--- config.mk ---
export PLATFORM = ihp-sg13g2
export DESIGN_NAME = tcm_boot_loader
export DESIGN_NICKNAME = d
export VERILOG_FILES = /design/src/rtl/tcm_boot_pkg.sv /design/src/rtl/tcm_boot_word_packer.sv /design/src/rtl/tcm_boot_loader.sv
export SDC_FILE = /design/constraint.sdc
export NUM_CORES = 1
export LEC_CHECK = 0
export BUFFER_PORTS_ARGS = -buffer_cell sg13g2_buf_2
export CORE_MARGIN = 25
export CORE_UTILIZATION = 40
export DETAILED_ROUTE_END_ITERATION = 7
export GPL_ROUTABILITY_DRIVEN = 0
export SLEW_MARGIN = 10
export SYNTH_ARGS = -nofsm -noshare
export SYNTH_HDL_FRONTEND = slang
export SYNTH_SLANG_ARGS = --single-unit
--- constraint.sdc ---
create_clock -name clk -period 2.9 [get_ports clk]
set_clock_uncertainty 0.15 [all_clocks]
set_input_delay 0.435 -clock clk [delete_from_list [all_inputs] [get_ports clk]]
set_output_delay 0.435 -clock clk [all_outputs]
set_load 0.02 [all_outputs]
--- src/rtl/tcm_boot_pkg.sv ---
// Shared types and constants for the TCM boot loader.
// Contents: FSM state enum, word/lane geometry, checksum width.
package tcm_boot_pkg;

    localparam int unsigned BYTES_PER_WORD = 4;
    localparam int unsigned LANE_W         = 2;
    localparam int unsigned WORD_W         = 8 * BYTES_PER_WORD;
    localparam int unsigned CSUM_W         = 32;

    typedef enum logic [2:0] {
        IDLE    = 3'd0,
        FETCH   = 3'd1,
        CAPTURE = 3'd2,
        WRITE   = 3'd3,
        DONE    = 3'd4,
        ERROR   = 3'd5
    } state_e;

endpackage

--- src/rtl/tcm_boot_word_packer.sv ---
// Assembles ROM bytes into little-endian 32-bit words.
// Ports:
//   clk, rst    - clock, synchronous active-high reset
//   capture     - store data into the current lane and advance the lane
//   data        - ROM byte
//   word        - assembled word buffer (registered)
//   lane        - lane the next captured byte goes to (registered)
//   last_lane_c - current lane is the top byte of the word
module tcm_boot_word_packer
    import tcm_boot_pkg::*;
(
    input  logic              clk,
    input  logic              rst,
    input  logic              capture,
    input  logic [7:0]        data,
    output logic [WORD_W-1:0] word,
    output logic [LANE_W-1:0] lane,
    output logic              last_lane_c
);

    // Byte-lane buffer and lane counter
    always_ff @(posedge clk) begin
        if (rst) begin
            word <= '0;
            lane <= '0;
        end else if (capture) begin
            for (int i = 0; i < BYTES_PER_WORD; i++) begin
                if (lane == LANE_W'(i)) begin
                    word[8*i +: 8] <= data;
                end
            end
            lane <= lane + LANE_W'(1);
        end
    end

    assign last_lane_c = (lane == LANE_W'(BYTES_PER_WORD - 1));

endmodule

--- src/rtl/tcm_boot_loader.sv ---
// Copies a boot image byte-by-byte from ROM into TCM as 32-bit words,
// then releases the CPU core from reset.
// Ports:
//   clk, rst            - clock, synchronous active-high reset
//   start               - load trigger (only when AUTO_START == 0)
//   rom_rd, rom_addr    - ROM read strobe and byte address
//   rom_data            - ROM data, valid one cycle after rom_rd
//   tcm_req, tcm_addr,
//   tcm_wdata, tcm_ack  - TCM word write handshake
//   core_rst_n          - CPU core reset, released only after a good load
//   busy, done, error   - load status
// Optional build macro BOOT_CHECKSUM_EN: the last image word is a mod-2^32
// checksum of all preceding words and is verified before releasing the core.
module tcm_boot_loader
    import tcm_boot_pkg::*;
#(
    parameter int unsigned IMAGE_BYTES = 65536,
    parameter int unsigned ROM_AW      = 17,
    parameter int unsigned ACK_TIMEOUT = 1024,
    parameter int unsigned AUTO_START  = 1
) (
    input  logic              clk,
    input  logic              rst,
    input  logic              start,
    output logic              rom_rd,
    output logic [ROM_AW-1:0] rom_addr,
    input  logic [7:0]        rom_data,
    output logic              tcm_req,
    output logic [31:0]       tcm_addr,
    output logic [31:0]       tcm_wdata,
    input  logic              tcm_ack,
    output logic              core_rst_n,
    output logic              busy,
    output logic              done,
    output logic              error
);

    localparam int unsigned K_W      = $clog2(IMAGE_BYTES + 1);
    localparam int unsigned TMO_W    = $clog2(ACK_TIMEOUT + 1);
    localparam int unsigned LAST_TMO = ACK_TIMEOUT - 1;

    state_e              state;
    state_e              state_next;
    logic [K_W-1:0]      k;
    logic [TMO_W-1:0]    tmo_cnt;
    logic [31:0]         word_addr;
    logic [WORD_W-1:0]   word;
    logic [LANE_W-1:0]   lane;
    logic                last_lane_c;
    logic                capture_c;
    logic                acked_c;
    logic                last_word_c;
    logic                sum_ok_c;
    logic                rom_rd_next;
    logic                tcm_req_next;
    logic                busy_next;
    logic                done_next;
    logic                error_next;

    tcm_boot_word_packer u_packer (
        .clk         (clk),
        .rst         (rst),
        .capture     (capture_c),
        .data        (rom_data),
        .word        (word),
        .lane        (lane),
        .last_lane_c (last_lane_c)
    );

    // Only acks seen while a write is outstanding count
    assign acked_c     = (state == WRITE) && tcm_ack;
    assign last_word_c = (k == K_W'(IMAGE_BYTES));

`ifdef BOOT_CHECKSUM_EN
    logic [CSUM_W-1:0] csum;

    // Running sum of every acked word except the final checksum word
    always_ff @(posedge clk) begin
        if (rst) begin
            csum <= '0;
        end else if (acked_c && !last_word_c) begin
            csum <= csum + CSUM_W'(word);
        end
    end

    assign sum_ok_c = (csum == CSUM_W'(word));
`else
    assign sum_ok_c = 1'b1;
`endif

    // State register
    always_ff @(posedge clk) begin
        if (rst) begin
            state <= IDLE;
        end else begin
            state <= state_next;
        end
    end

    // Next state and next-cycle output decode
    always_comb begin
        state_next   = state;
        capture_c    = 1'b0;
        rom_rd_next  = 1'b0;
        tcm_req_next = 1'b0;
        busy_next    = 1'b0;
        done_next    = 1'b0;
        error_next   = 1'b0;

        case (state)
            IDLE: begin
                if ((AUTO_START != 0) || start) begin
                    state_next = FETCH;
                end
            end
            FETCH: begin
                state_next = CAPTURE;
            end
            CAPTURE: begin
                capture_c  = 1'b1;
                state_next = last_lane_c ? WRITE : FETCH;
            end
            WRITE: begin
                if (tcm_ack) begin
                    if (!last_word_c) begin
                        state_next = FETCH;
                    end else begin
                        state_next = sum_ok_c ? DONE : ERROR;
                    end
                end else if (tmo_cnt == TMO_W'(LAST_TMO)) begin
                    state_next = ERROR;
                end
            end
            DONE, ERROR: begin
                state_next = state;
            end
            default: begin
                state_next = IDLE;
            end
        endcase

        rom_rd_next  = (state_next == FETCH);
        tcm_req_next = (state_next == WRITE);
        busy_next    = rom_rd_next || tcm_req_next || (state_next == CAPTURE);
        done_next    = (state_next == DONE);
        error_next   = (state_next == ERROR);
    end

    // Byte index, ack timeout counter, TCM word address and status outputs
    always_ff @(posedge clk) begin
        if (rst) begin
            k          <= '0;
            tmo_cnt    <= '0;
            word_addr  <= '0;
            rom_rd     <= 1'b0;
            tcm_req    <= 1'b0;
            busy       <= 1'b0;
            done       <= 1'b0;
            error      <= 1'b0;
            core_rst_n <= 1'b0;
        end else begin
            if (capture_c) begin
                k <= k + K_W'(1);
            end
            if ((state_next == WRITE) && (state != WRITE)) begin
                tmo_cnt <= '0;
            end else if (state == WRITE) begin
                tmo_cnt <= tmo_cnt + TMO_W'(1);
            end
            if (acked_c) begin
                word_addr <= word_addr + 32'(BYTES_PER_WORD);
            end
            rom_rd     <= rom_rd_next;
            tcm_req    <= tcm_req_next;
            busy       <= busy_next;
            done       <= done_next;
            error      <= error_next;
            core_rst_n <= done_next;
        end
    end

    // k, the word address and the packed word are all flops; no capture
    // happens during WRITE, so address and data hold for the whole request
    assign rom_addr  = ROM_AW'(k);
    assign tcm_addr  = word_addr;
    assign tcm_wdata = word;

endmodule
==> results of run 1 <==
[flip-flops by register name, indices dropped and copies added, names as in the netlist]
| signal | flops |
|---|---|
| u_packer.word | 32 |
| tcm_addr | 30 |
| rom_addr | 17 |
| tmo_cnt | 11 |
| state | 3 |
| u_packer.lane | 2 |
| busy | 1 |
| done | 1 |
| error | 1 |
| rom_rd | 1 |
| tcm_req | 1 |
[power by group]
| part | internal, µW | switching [µW] |
|---|---|---|
| Combinational | 23.9 | 58.0 |
| Clock | 838 | 415 |
| Sequential | 1880 | 6.92 |
[synthesized netlist by cell type, types with 6 or more instances]
library cell	instances	area, µm²
and2_1	11	99.8
nor2_1	67	486
nor4_1	9	98.0
buf_1	22	160
nor2b_1	10	90.7
nand4_1	19	207
nand2_1	86	624
xnor2_1	15	218
nand2b_1	12	109
inv_1	7	38.1
nand3_1	17	154
dfrbpq_1	100	4900
xor2_1	36	523
o21ai_1	7	63.5
nor3_1	9	81.6
a21oi_1	35	318
buf_2	6	54.4
[worst paths after layout]
path | end | slack [ps] | from
max reg2reg | rom_addr[15]$_SDFFE_PP0P_ | 1050 | state[1]$_SDFF_PP0_
min reg2reg | u_packer.word[8]$_SDFFE_PP0P_ | 140 | u_packer.word[8]$_SDFFE_PP0P_
min | u_packer.word[8]$_SDFFE_PP0P_ | 140 | u_packer.word[8]$_SDFFE_PP0P_
max | rom_addr[15]$_SDFFE_PP0P_ | 1050 | state[1]$_SDFF_PP0_
[worst register-to-register path, stage delays in order, from the launching register on]
cell and delay [ps]:
dfrbpq_1 250, nand2b_1 160, nor4_1 530, buf_1 230, and2_1 130, nand4_1 140, mux2_1 160
[metrics by stage]
stage	hold slack [ps]	power (µW)	cell area (µm²)
after global placement	135	1990	10100
after detailed placement	140	1990	10100
after floorplan	158	1960	9410
final	144	3220	10900
after CTS	148	3260	10900
after global routing	164	3320	10900
[cells by family after synthesis]
logic type      synth area share [%]
compound gates                  4.70
buf+inv                         4.16
flops                           56.4
simple gates                    25.7
other cells                    0.167
mux                            0.418
xor+xnor                        8.52
[layout make-up]
type / instances / area [µm²]
clock buffers: 17 / 749
clock inverters: 12 / 65.3
fillers: 1224 / 10200
inverters: 7 / 38.1
multi-input cells: 357 / 3410
flip-flops and latches: 100 / 4900
tie cells: 102 / 740
repair buffers: 119 / 1040
[per-layer routing]
layer   share of wire, %  wire, µm  up-vias  GRT usage, %
Metal1                 -         -     2044             -
Metal5                 0         0        -             0
Metal4               1.0       168        0         0.136
Metal2                53      8610     1585          13.7
Metal3                46      7530       22          9.51
[placed cells by master, fill, tap and decap left out, types with 2 or more instances in the layout]
cell,n
nor4_2,2
buf_2,95
nand4_1,19
dfrbpq_1,100
or2_1,2
and4_1,3
nand2b_1,12
nor3_1,9
mux2_1,2
nand2_1,86
xor2_1,36
a21oi_1,35
nor2_1,67
o21ai_1,7
or4_1,4
nor2b_1,10
nor4_1,9
nand3_1,17
tielo,2
tiehi,100
or3_1,2
nand3b_1,4
and2_1,11
inv_1,19
buf_16,16
buf_1,24
xnor2_1,15
==> summary.txt, run 1 <==
Yosys
  – Seq cells post-synth: 100
  – Post-Syn Area: 8690 µm²
  – Sequential cell area fraction in the yosys report: 56.4%
  – Distinct cells, synth: 33
  – Cells after Synth: 499
  – Mapped Avg Cell Area: 17.4 µm²
  – Yosys synthesis warning count: 1
  – Post-synth top flop: dfrbpq_1

Die
  – Height of the chip: 197 µm
  – IO Count: 99
  – Tap Count: 0
  – Core area: 21100 µm²
  – Rows: 38
  – Die Wd: 197 µm
  – Die area: 39000 µm²
  – Starting Density: 41.2%

Critical path
  – WP depth: 6
  – Slowest stage cell, crit path: nor4_1
  – Crit start category: flop
  – Crit path required time: 2930 ps
  – Crit end category: flop
  – WP buf/inv: 1
  – Reg2reg path depth: 6
  – Max FO, Critical Path: 7
  – Worst setup path class: flop to flop
  – CP peak stage delay: 530 ps
  – Family with the most delay on the worst path: simple AND/OR/NAND/NOR gates
  – Critical Path AT: 1880 ps
  – Cell Chain, Critical Path: nand2b_1 -> nor4_1 -> buf_1 -> and2_1 -> nand4_1 -> mux2_1

Timing
  – Slew Viols, Final: 0
  – Fin crit period: 1850 ps
  – Peak Freq: 540 MHz
  – Period utilization: 63.8%
  – Setup_tns: 0 ps
  – Worst-margin pin slew: 584 ps
  – Final hold vios: 0
  – # setup viols final: 0
  – Worst relative slew slack: 76.7%
  – Max-fanout violation count: 1
  – Post-route setup slack: 1050 ps
  – RSZ-0062 raised after global routing: false

Placed design
  – DPL Wire Length: 12.9 mm
  – Place WS: 1020 ps
  – Placed insts: 685
  – Port Buffers: 95

Run status
  – Failing checks: max-fanout violations
  – Status: complete, but fails checks

Clock tree
  – CTS clk-pin slew, worst paths: 30 ps
  – Clock buffer count from CTS: 17
  – Worst-case clock buffer depth: 2
  – Root Buffer Master: buf_8
  – Post-CTS Setup Inserts: 0
  – CTS Hold Bufs: 0
  – Worst-Skew Late Latency: 300 ps
  – PostCTS Resize Cnt: 0
  – CTS tree: built
  – # H-tree levels: 4
  – Clock tree sinks: 100

Drt
  – Number of vias per cell: 5.11
  – Post-DRT Antenna Nets: 0
  – Final WL: 16.3 mm
  – Average wire per cell in the routed design: 22.8 µm
  – 1st-pass router iterations: 4
  – Vias: 3651
  – Starting DRT DRC Count: 157
  – Residual DRC count: 0

Global route
  – Largest net degree at the start of global routing: 17
  – Number of global-route vias before repair: 3851
  – First-pass GRT wire length: 25.6 mm
  – Initial antenna violation count: 0
  – GRT Total Usage: 5.73%
  – Overflow left after global routing: 0

Layout
  – Ant diodes: 0
  – P&R area growth vs syn: 25.9%
  – Share of cells above drive strength 1: 16.2%
  – Final core occ: 51.9%
  – Layout Cells excl Fill: 714
  – Nets@finish: 716

Worst hold path
  – Worst min-delay path category: flop to flop
  – Worst Hold Depth: 2

Power
  – Peak supply drop: 4.52 mV
  – Leak: 0.682 µW
  – Power Density: 295 nW/µm²

Run
  – Max-Cap Viols: 0
Power figures use the tool's default switching activity.
==> inputs of run 2 (changes only) <==
--- a/config.mk
+++ b/config.mk
@@ -5,6 +5,7 @@
 export SDC_FILE = /design/constraint.sdc
 export NUM_CORES = 1
 export LEC_CHECK = 0
+export ABC_AREA = 1
 export BUFFER_PORTS_ARGS = -buffer_cell sg13g2_buf_2
 export CORE_MARGIN = 25
 export CORE_UTILIZATION = 40
==> constraint.sdc (replaced) <==
create_clock -name clk -period 1.7 [get_ports clk]
set_clock_uncertainty 0.15 [all_clocks]
set_input_delay 0.255 -clock clk [delete_from_list [all_inputs] [get_ports clk]]
set_output_delay 0.255 -clock clk [all_outputs]
set_load 0.02 [all_outputs]
==> summary.txt, run 2 <==
Die
  – Core area: 19900 µm²
  – Rows: 37
  – Die Wd: 193 µm
  – IO Count: 99
  – Height of the chip: 193 µm
  – Die area: 37200 µm²
  – Tap Count: 0
  – Starting Density: 41.0%

Critical path
  – Critical Path AT: 1820 ps
  – Crit path required time: 1730 ps
  – Crit start category: flop
  – Worst setup path class: flop to flop
  – Crit end category: flop
  – Max FO, Critical Path: 3

Placed design
  – Port Buffers: 95
  – DPL Wire Length: 13.0 mm

Layout
  – P&R area growth vs syn: 41.9%
  – Largest register FFs: 32
  – Leading cell type in the layout, fill and taps excluded: buf_2
  – Nets@finish: 826
  – Ant diodes: 0
  – Commonest cells after routing, fill and taps aside: 107 x buf_2, 100 x tiehi, 99 x buf_1
  – Share of cells above drive strength 1: 22.9%
  – Largest reg by FF count: u_packer.word
  – Filler Cell Count: 1063

Run
  – Max-Cap Viols: 0

Timing
  – RSZ-0062 raised after global routing: true
  – Slew Viols, Final: 0
  – Max-fanout violation count: 1
  – Worst relative slew slack: 89.8%
  – Final hold vios: 0
  – Worst hold margin: 18.9 ps
  – Post-route setup slack: -95.4 ps
  – Worst-margin pin slew: 257 ps
  – Period utilization: 106%
  – Peak Freq: 557 MHz
  – Fin crit period: 1800 ps
  – Setup_tns: -473 ps
  – # setup viols final: 11

Clock tree
  – Clock buffer count from CTS: 17
  – CTS clk-pin slew, worst paths: 30 ps
  – Root Buffer Master: buf_8
  – Worst-case clock buffer depth: 2
  – CTS tree: built
  – Clock tree sinks: 100
  – # H-tree levels: 4
  – Worst-Skew Late Latency: 300 ps

Drt
  – 1st-pass router iterations: 4
  – Post-DRT Antenna Nets: 0
  – Average wire per cell in the routed design: 20.8 µm
  – Residual DRC count: 0
  – Final WL: 17.2 mm
  – Number of vias per cell: 4.92
  – Starting DRT DRC Count: 227
  – Vias: 4065

Yosys
  – Post-Syn Area: 8150 µm²
  – Yosys top cell by area: dfrbpq_1
  – Yosys synthesis warning count: 1
  – Distinct cells, synth: 25
  – Top cell type's share of synthesized area: 60.1%
  – Mapped Avg Cell Area: 16.3 µm²
  – Sequential cell area fraction in the yosys report: 60.1%
  – Synth top area cells: dfrbpq_1 60%, nor2_1 7.2%, nor3_1 6.7%
  – Post-synth top flop: dfrbpq_1
  – Seq cells post-synth: 100
  – Cells after Synth: 501
  – Most common cell in the netlist: dfrbpq_1
  – Commonest cells post-synth: 100 x dfrbpq_1, 81 x nor2_1, 78 x inv_1, 60 x nor3_1, 39 x a21oi_1

Run status
  – Status: complete, but fails checks
  – Failing checks: max-fanout violations, negative setup slack

Power
  – Total power: 5580 µW
  – Peak supply drop: 5.73 mV
  – Leak: 0.586 µW
  – Power Density: 483 nW/µm²

Global route
  – Number of global-route vias before repair: 4144
  – GRT Total Usage: 6.36%
  – First-pass GRT wire length: 26.9 mm
  – Initial antenna violation count: 0
  – Overflow left after global routing: 0
  – Largest net degree at the start of global routing: 17

Worst hold path
  – Worst min-delay path category: input pin to flop
## run 2: changes by cell type after synthesis, moves of 6 or more
cell and change:
nor3_2 +7, buf_2 -6, o21ai_1 +29, nor3_1 +51, and2_1 -6, nand4_1 -15
nand2b_1 -10, inv_1 +71, nor2_1 +14, nand2_1 -60, xnor2_1 -15, xor2_1 -36
## run 2: final timing paths
path / startpoint / endpoint / slack (ps) / cells past startpoint
worst max register to register: state[0]$_SDFF_PP0_ / rom_addr[16]$_SDFFE_PP0P_ / -100 / 16
worst min-delay path: rom_data[5] / u_packer.word[29]$_SDFFE_PP0P_ / 20 / 3
worst max-delay path: state[0]$_SDFF_PP0_ / rom_addr[16]$_SDFFE_PP0P_ / -100 / 16
worst min register to register: u_packer.word[4]$_SDFFE_PP0P_ / u_packer.word[4]$_SDFFE_PP0P_ / 140 / 2
## run 2: cells by family (layout without fill, tap and decap cells)
group                  after synthesis  after routing  synth area share [%]
AND/OR/NAND/NOR                    227            227                  24.4
other                                2            102                 0.178
flip-flops                         100            100                  60.1
AO/OA/AOI/OAI                       75             75                  8.35
buffers and inverters               97            323                  6.99
## run 2: what timing repair did
action                     in CTS  in global routing
setup buffers                  56                 19
pin swaps                      15                 17
resized for setup               7                 44
hold endpoints to repair        1                  0
hold buffers                    1                  0
setup endpoints to repair      12                 73
## run 2: per-stage QoR
stage          setup slack, ps  cells  area (µm²)  utilization (%)
6_report                 -95.4    827       11600             58.2
4_1_cts                  -79.1    832       11400             57.4
2_1_floorplan            -85.8    601        8910                -
3_3_place_gp              -200    743       10100             50.9
3_5_place_dp              -278    743       10100             50.9
5_1_grt                   -281    827       11600             58.2
## run 2: area by class of cell
cell class | count | area, µm² | area share (%)
Inverter | 78 | 454 | 3.92
Multi-Input combinational cell | 302 | 2800 | 24.2
Timing Repair Buffer | 213 | 1830 | 15.8
Clock inverter | 12 | 65.3 | 0.565
Tie cell | 102 | 740 | 6.40
Sequential cell | 100 | 4910 | 42.4
Clock buffer | 20 | 771 | 6.67
## run 2: where the power goes
part | switching (µW) | internal (µW)
combinational | 127 | 63.5
clock | 709 | 1450
sequential | 10.0 | 3220
## run 2: critical path: stages (launching register included)
cell      delay, ps
dfrbpq_2        190
buf_2            80
nor2_2           70
nand2_2          70
nor3_2          130
nand2_2          70
nor2b_2          70
nand2_2          60
nor2_2           70
nand2_2          60
nor2b_2          60
nand3_1         120
nor3_2          130
nand4_1         170
nand2_1          70
nand2_1          50
nor2_1           50
## run 2: routing by layer
layer   up-vias  wire length (µm)  global-route usage, %
Metal1     2241                 -                      -
Metal2     1765              9390                   16.2
Metal3       59              7510                   9.88
Metal4        0               281                 0.0485
Metal5        -                 0                      0
==> inputs of run 3 (changes only) <==
--- a/config.mk
+++ b/config.mk
@@ -7,10 +7,14 @@
 export LEC_CHECK = 0
 export ABC_AREA = 1
 export BUFFER_PORTS_ARGS = -buffer_cell sg13g2_buf_2
+export CELL_PAD_IN_SITES_DETAIL_PLACEMENT = 0
+export CELL_PAD_IN_SITES_GLOBAL_PLACEMENT = 2
 export CORE_MARGIN = 25
-export CORE_UTILIZATION = 40
+export CORE_UTILIZATION = 32
 export DETAILED_ROUTE_END_ITERATION = 7
 export GPL_ROUTABILITY_DRIVEN = 0
+export PLACE_DENSITY_LB_ADDON = 0.1
+export SKIP_CTS_REPAIR_TIMING = 1
 export SLEW_MARGIN = 10
 export SYNTH_ARGS = -nofsm -noshare
 export SYNTH_HDL_FRONTEND = slang
==> summary.txt, run 3 (same netlist as run 2, synthesis figures left out) <==
Run status
  – Status: complete, but fails checks
  – Failing checks: max-fanout violations, negative setup slack

Placed design
  – DPL Wire Length: 13.3 mm
  – Placed inst area: 10200 µm²
  – Port Buffers: 95

Timing
  – Final hold vios: 0
  – Peak Freq: 562 MHz
  – Slew Viols, Final: 0
  – Post-route setup slack: -79.1 ps
  – Worst-margin pin slew: 272 ps
  – Setup_tns: -158 ps
  – # setup viols final: 4
  – Fin crit period: 1780 ps
  – RSZ-0062 raised after global routing: true
  – Worst relative slew slack: 89.1%
  – Period utilization: 105%
  – Worst hold margin: 13.8 ps
  – Max-fanout violation count: 1

Global route
  – Largest net degree at the start of global routing: 17
  – First-pass GRT wire length: 25.6 mm
  – Number of global-route vias before repair: 3947
  – GRT Total Usage: 5.09%
  – Initial antenna violation count: 0
  – Overflow left after global routing: 0

Drt
  – Average wire per cell in the routed design: 21.0 µm
  – Final WL: 16.5 mm
  – Residual DRC count: 0
  – 1st-pass router iterations: 4
  – Starting DRT DRC Count: 98
  – Number of vias per cell: 4.75
  – Post-DRT Antenna Nets: 0
  – Vias: 3725

Power
  – Peak supply drop: 4.54 mV
  – Leak: 0.885 µW
  – Total power: 5540 µW
  – Power Density: 497 nW/µm²

Die
  – Height of the chip: 210 µm
  – Die Wd: 210 µm
  – Tap Count: 0
  – Starting Density: 33.1%
  – IO Count: 99
  – Core area: 24600 µm²
  – Die area: 43900 µm²
  – Rows: 41

Layout
  – Nets@finish: 787
  – Design area: 11200 µm²
  – Area of the multi-input gates: 2780 µm²
  – Commonest cells after routing, fill and taps aside: 101 x buf_2, 100 x tiehi, 95 x dfrbpq_1
  – Filler Cell Count: 1554
  – Share of cells above drive strength 1: 21.4%
  – Ant diodes: 0
  – Final core occ: 45.3%
  – Leading cell type in the layout, fill and taps excluded: buf_2
  – Largest reg by FF count: u_packer.word
  – P&R area growth vs syn: 36.9%
  – Largest register FFs: 32
  – Register area: 4910 µm²

Critical path
  – Crit end category: flop
  – Max FO, Critical Path: 3
  – Critical Path AT: 1820 ps
  – CP peak stage delay: 200 ps
  – CP Capture Point: tcm_addr[31]$_SDFFE_PP0P_
  – Crit path required time: 1740 ps
  – FF-to-FF Start: state[0]$_SDFF_PP0_
  – Cell Chain, Critical Path: nand2_2 -> nor3_2 -> nand4_1 -> buf_2 -> nor3_2 -> nand3_1 -> buf_4 -> nor3_2 -> nand3_1 -> buf_1 -> nor4_2 -> nand3_1 -> nor2b_1
  – Worst setup path class: flop to flop
  – Reg2reg end: tcm_addr[31]$_SDFFE_PP0P_
  – R2R Setup Slk: -80 ps
  – Reg2reg path depth: 13
  – Worst setup path startpoint: state[0]$_SDFF_PP0_
  – Crit start category: flop
  – Slowest stage cell, crit path: dfrbpq_2

Worst hold path
  – Worst min-delay path category: input pin to flop

Clock tree
  – # H-tree levels: 4
  – Root Buffer Master: buf_8
  – Worst-case clock buffer depth: 2
  – Worst-Skew Late Latency: 300 ps
  – CTS clk-pin slew, worst paths: 30 ps
  – Clock tree sinks: 100
  – Clock buffer count from CTS: 17
  – CTS tree: built

Run
  – Max-Cap Viols: 0
[run 3: cell types whose count changed in the layout (fill, tap and decap cells not counted), sizes merged]
cell / delta
buf: -42
[run 3: area by class of cell]
| cell class | count | share of cell area [%] |
|---|---|---|
| clock buffers | 17 | 6.71 |
| clock inverters | 12 | 0.585 |
| inverters | 78 | 3.95 |
| multi-input cells | 302 | 24.9 |
| flip-flops and latches | 100 | 44.0 |
| tie cells | 102 | 6.63 |
| repair buffers | 174 | 13.2 |
[run 3: critical path: cells and delay by family (launching register included)]
| family | cells | cell delay, ps |
|---|---|---|
| and+or+nand+nor | 10 | 1000 |
| buffers and inverters | 3 | 320 |
| DFF | 1 | 200 |
[run 3: metal layers]
metal,vias up,track usage [%],wire (µm)
Metal1,2157,-,-
Metal2,1547,11.9,8650
Metal3,21,8.72,7760
Metal4,0,0,82
Metal5,-,0,0
[run 3: worst min path at each step]
stage | startpoint | end | slack, ps | cells past startpoint
2_1_floorplan | tmo_cnt[9]$_SDFFE_PP0P_ | tmo_cnt[9]$_SDFFE_PP0P_ | 130 | 2
3_3_place_gp | u_packer.word[0]$_SDFFE_PP0P_ | u_packer.word[0]$_SDFFE_PP0P_ | 130 | 2
3_5_place_dp | u_packer.word[23]$_SDFFE_PP0P_ | u_packer.word[23]$_SDFFE_PP0P_ | 130 | 2
4_1_cts | rst | busy$_SDFF_PP0_ | -20 | 2
5_1_grt | rom_data[7] | u_packer.word[31]$_SDFFE_PP0P_ | 5 | 3
6_report | rom_data[7] | u_packer.word[15]$_SDFFE_PP0P_ | 10 | 3
[run 3: per-stage QoR]
step                      setup slack (ps)  cells
final                                -79.1    785
after global routing                  -268    785
after global placement                -195    746
after detailed placement              -236    746
after floorplan                      -85.8    601
after CTS                             -132    775
[run 3: power by group]
| group | internal, µW | total [µW] | switching (µW) |
|---|---|---|---|
| logic | 50.7 | 168 | 117 |
| clock network | 1430 | 2140 | 712 |
| registers | 3220 | 3230 | 10.1 |
| total | 4700 | 5540 | 839 |
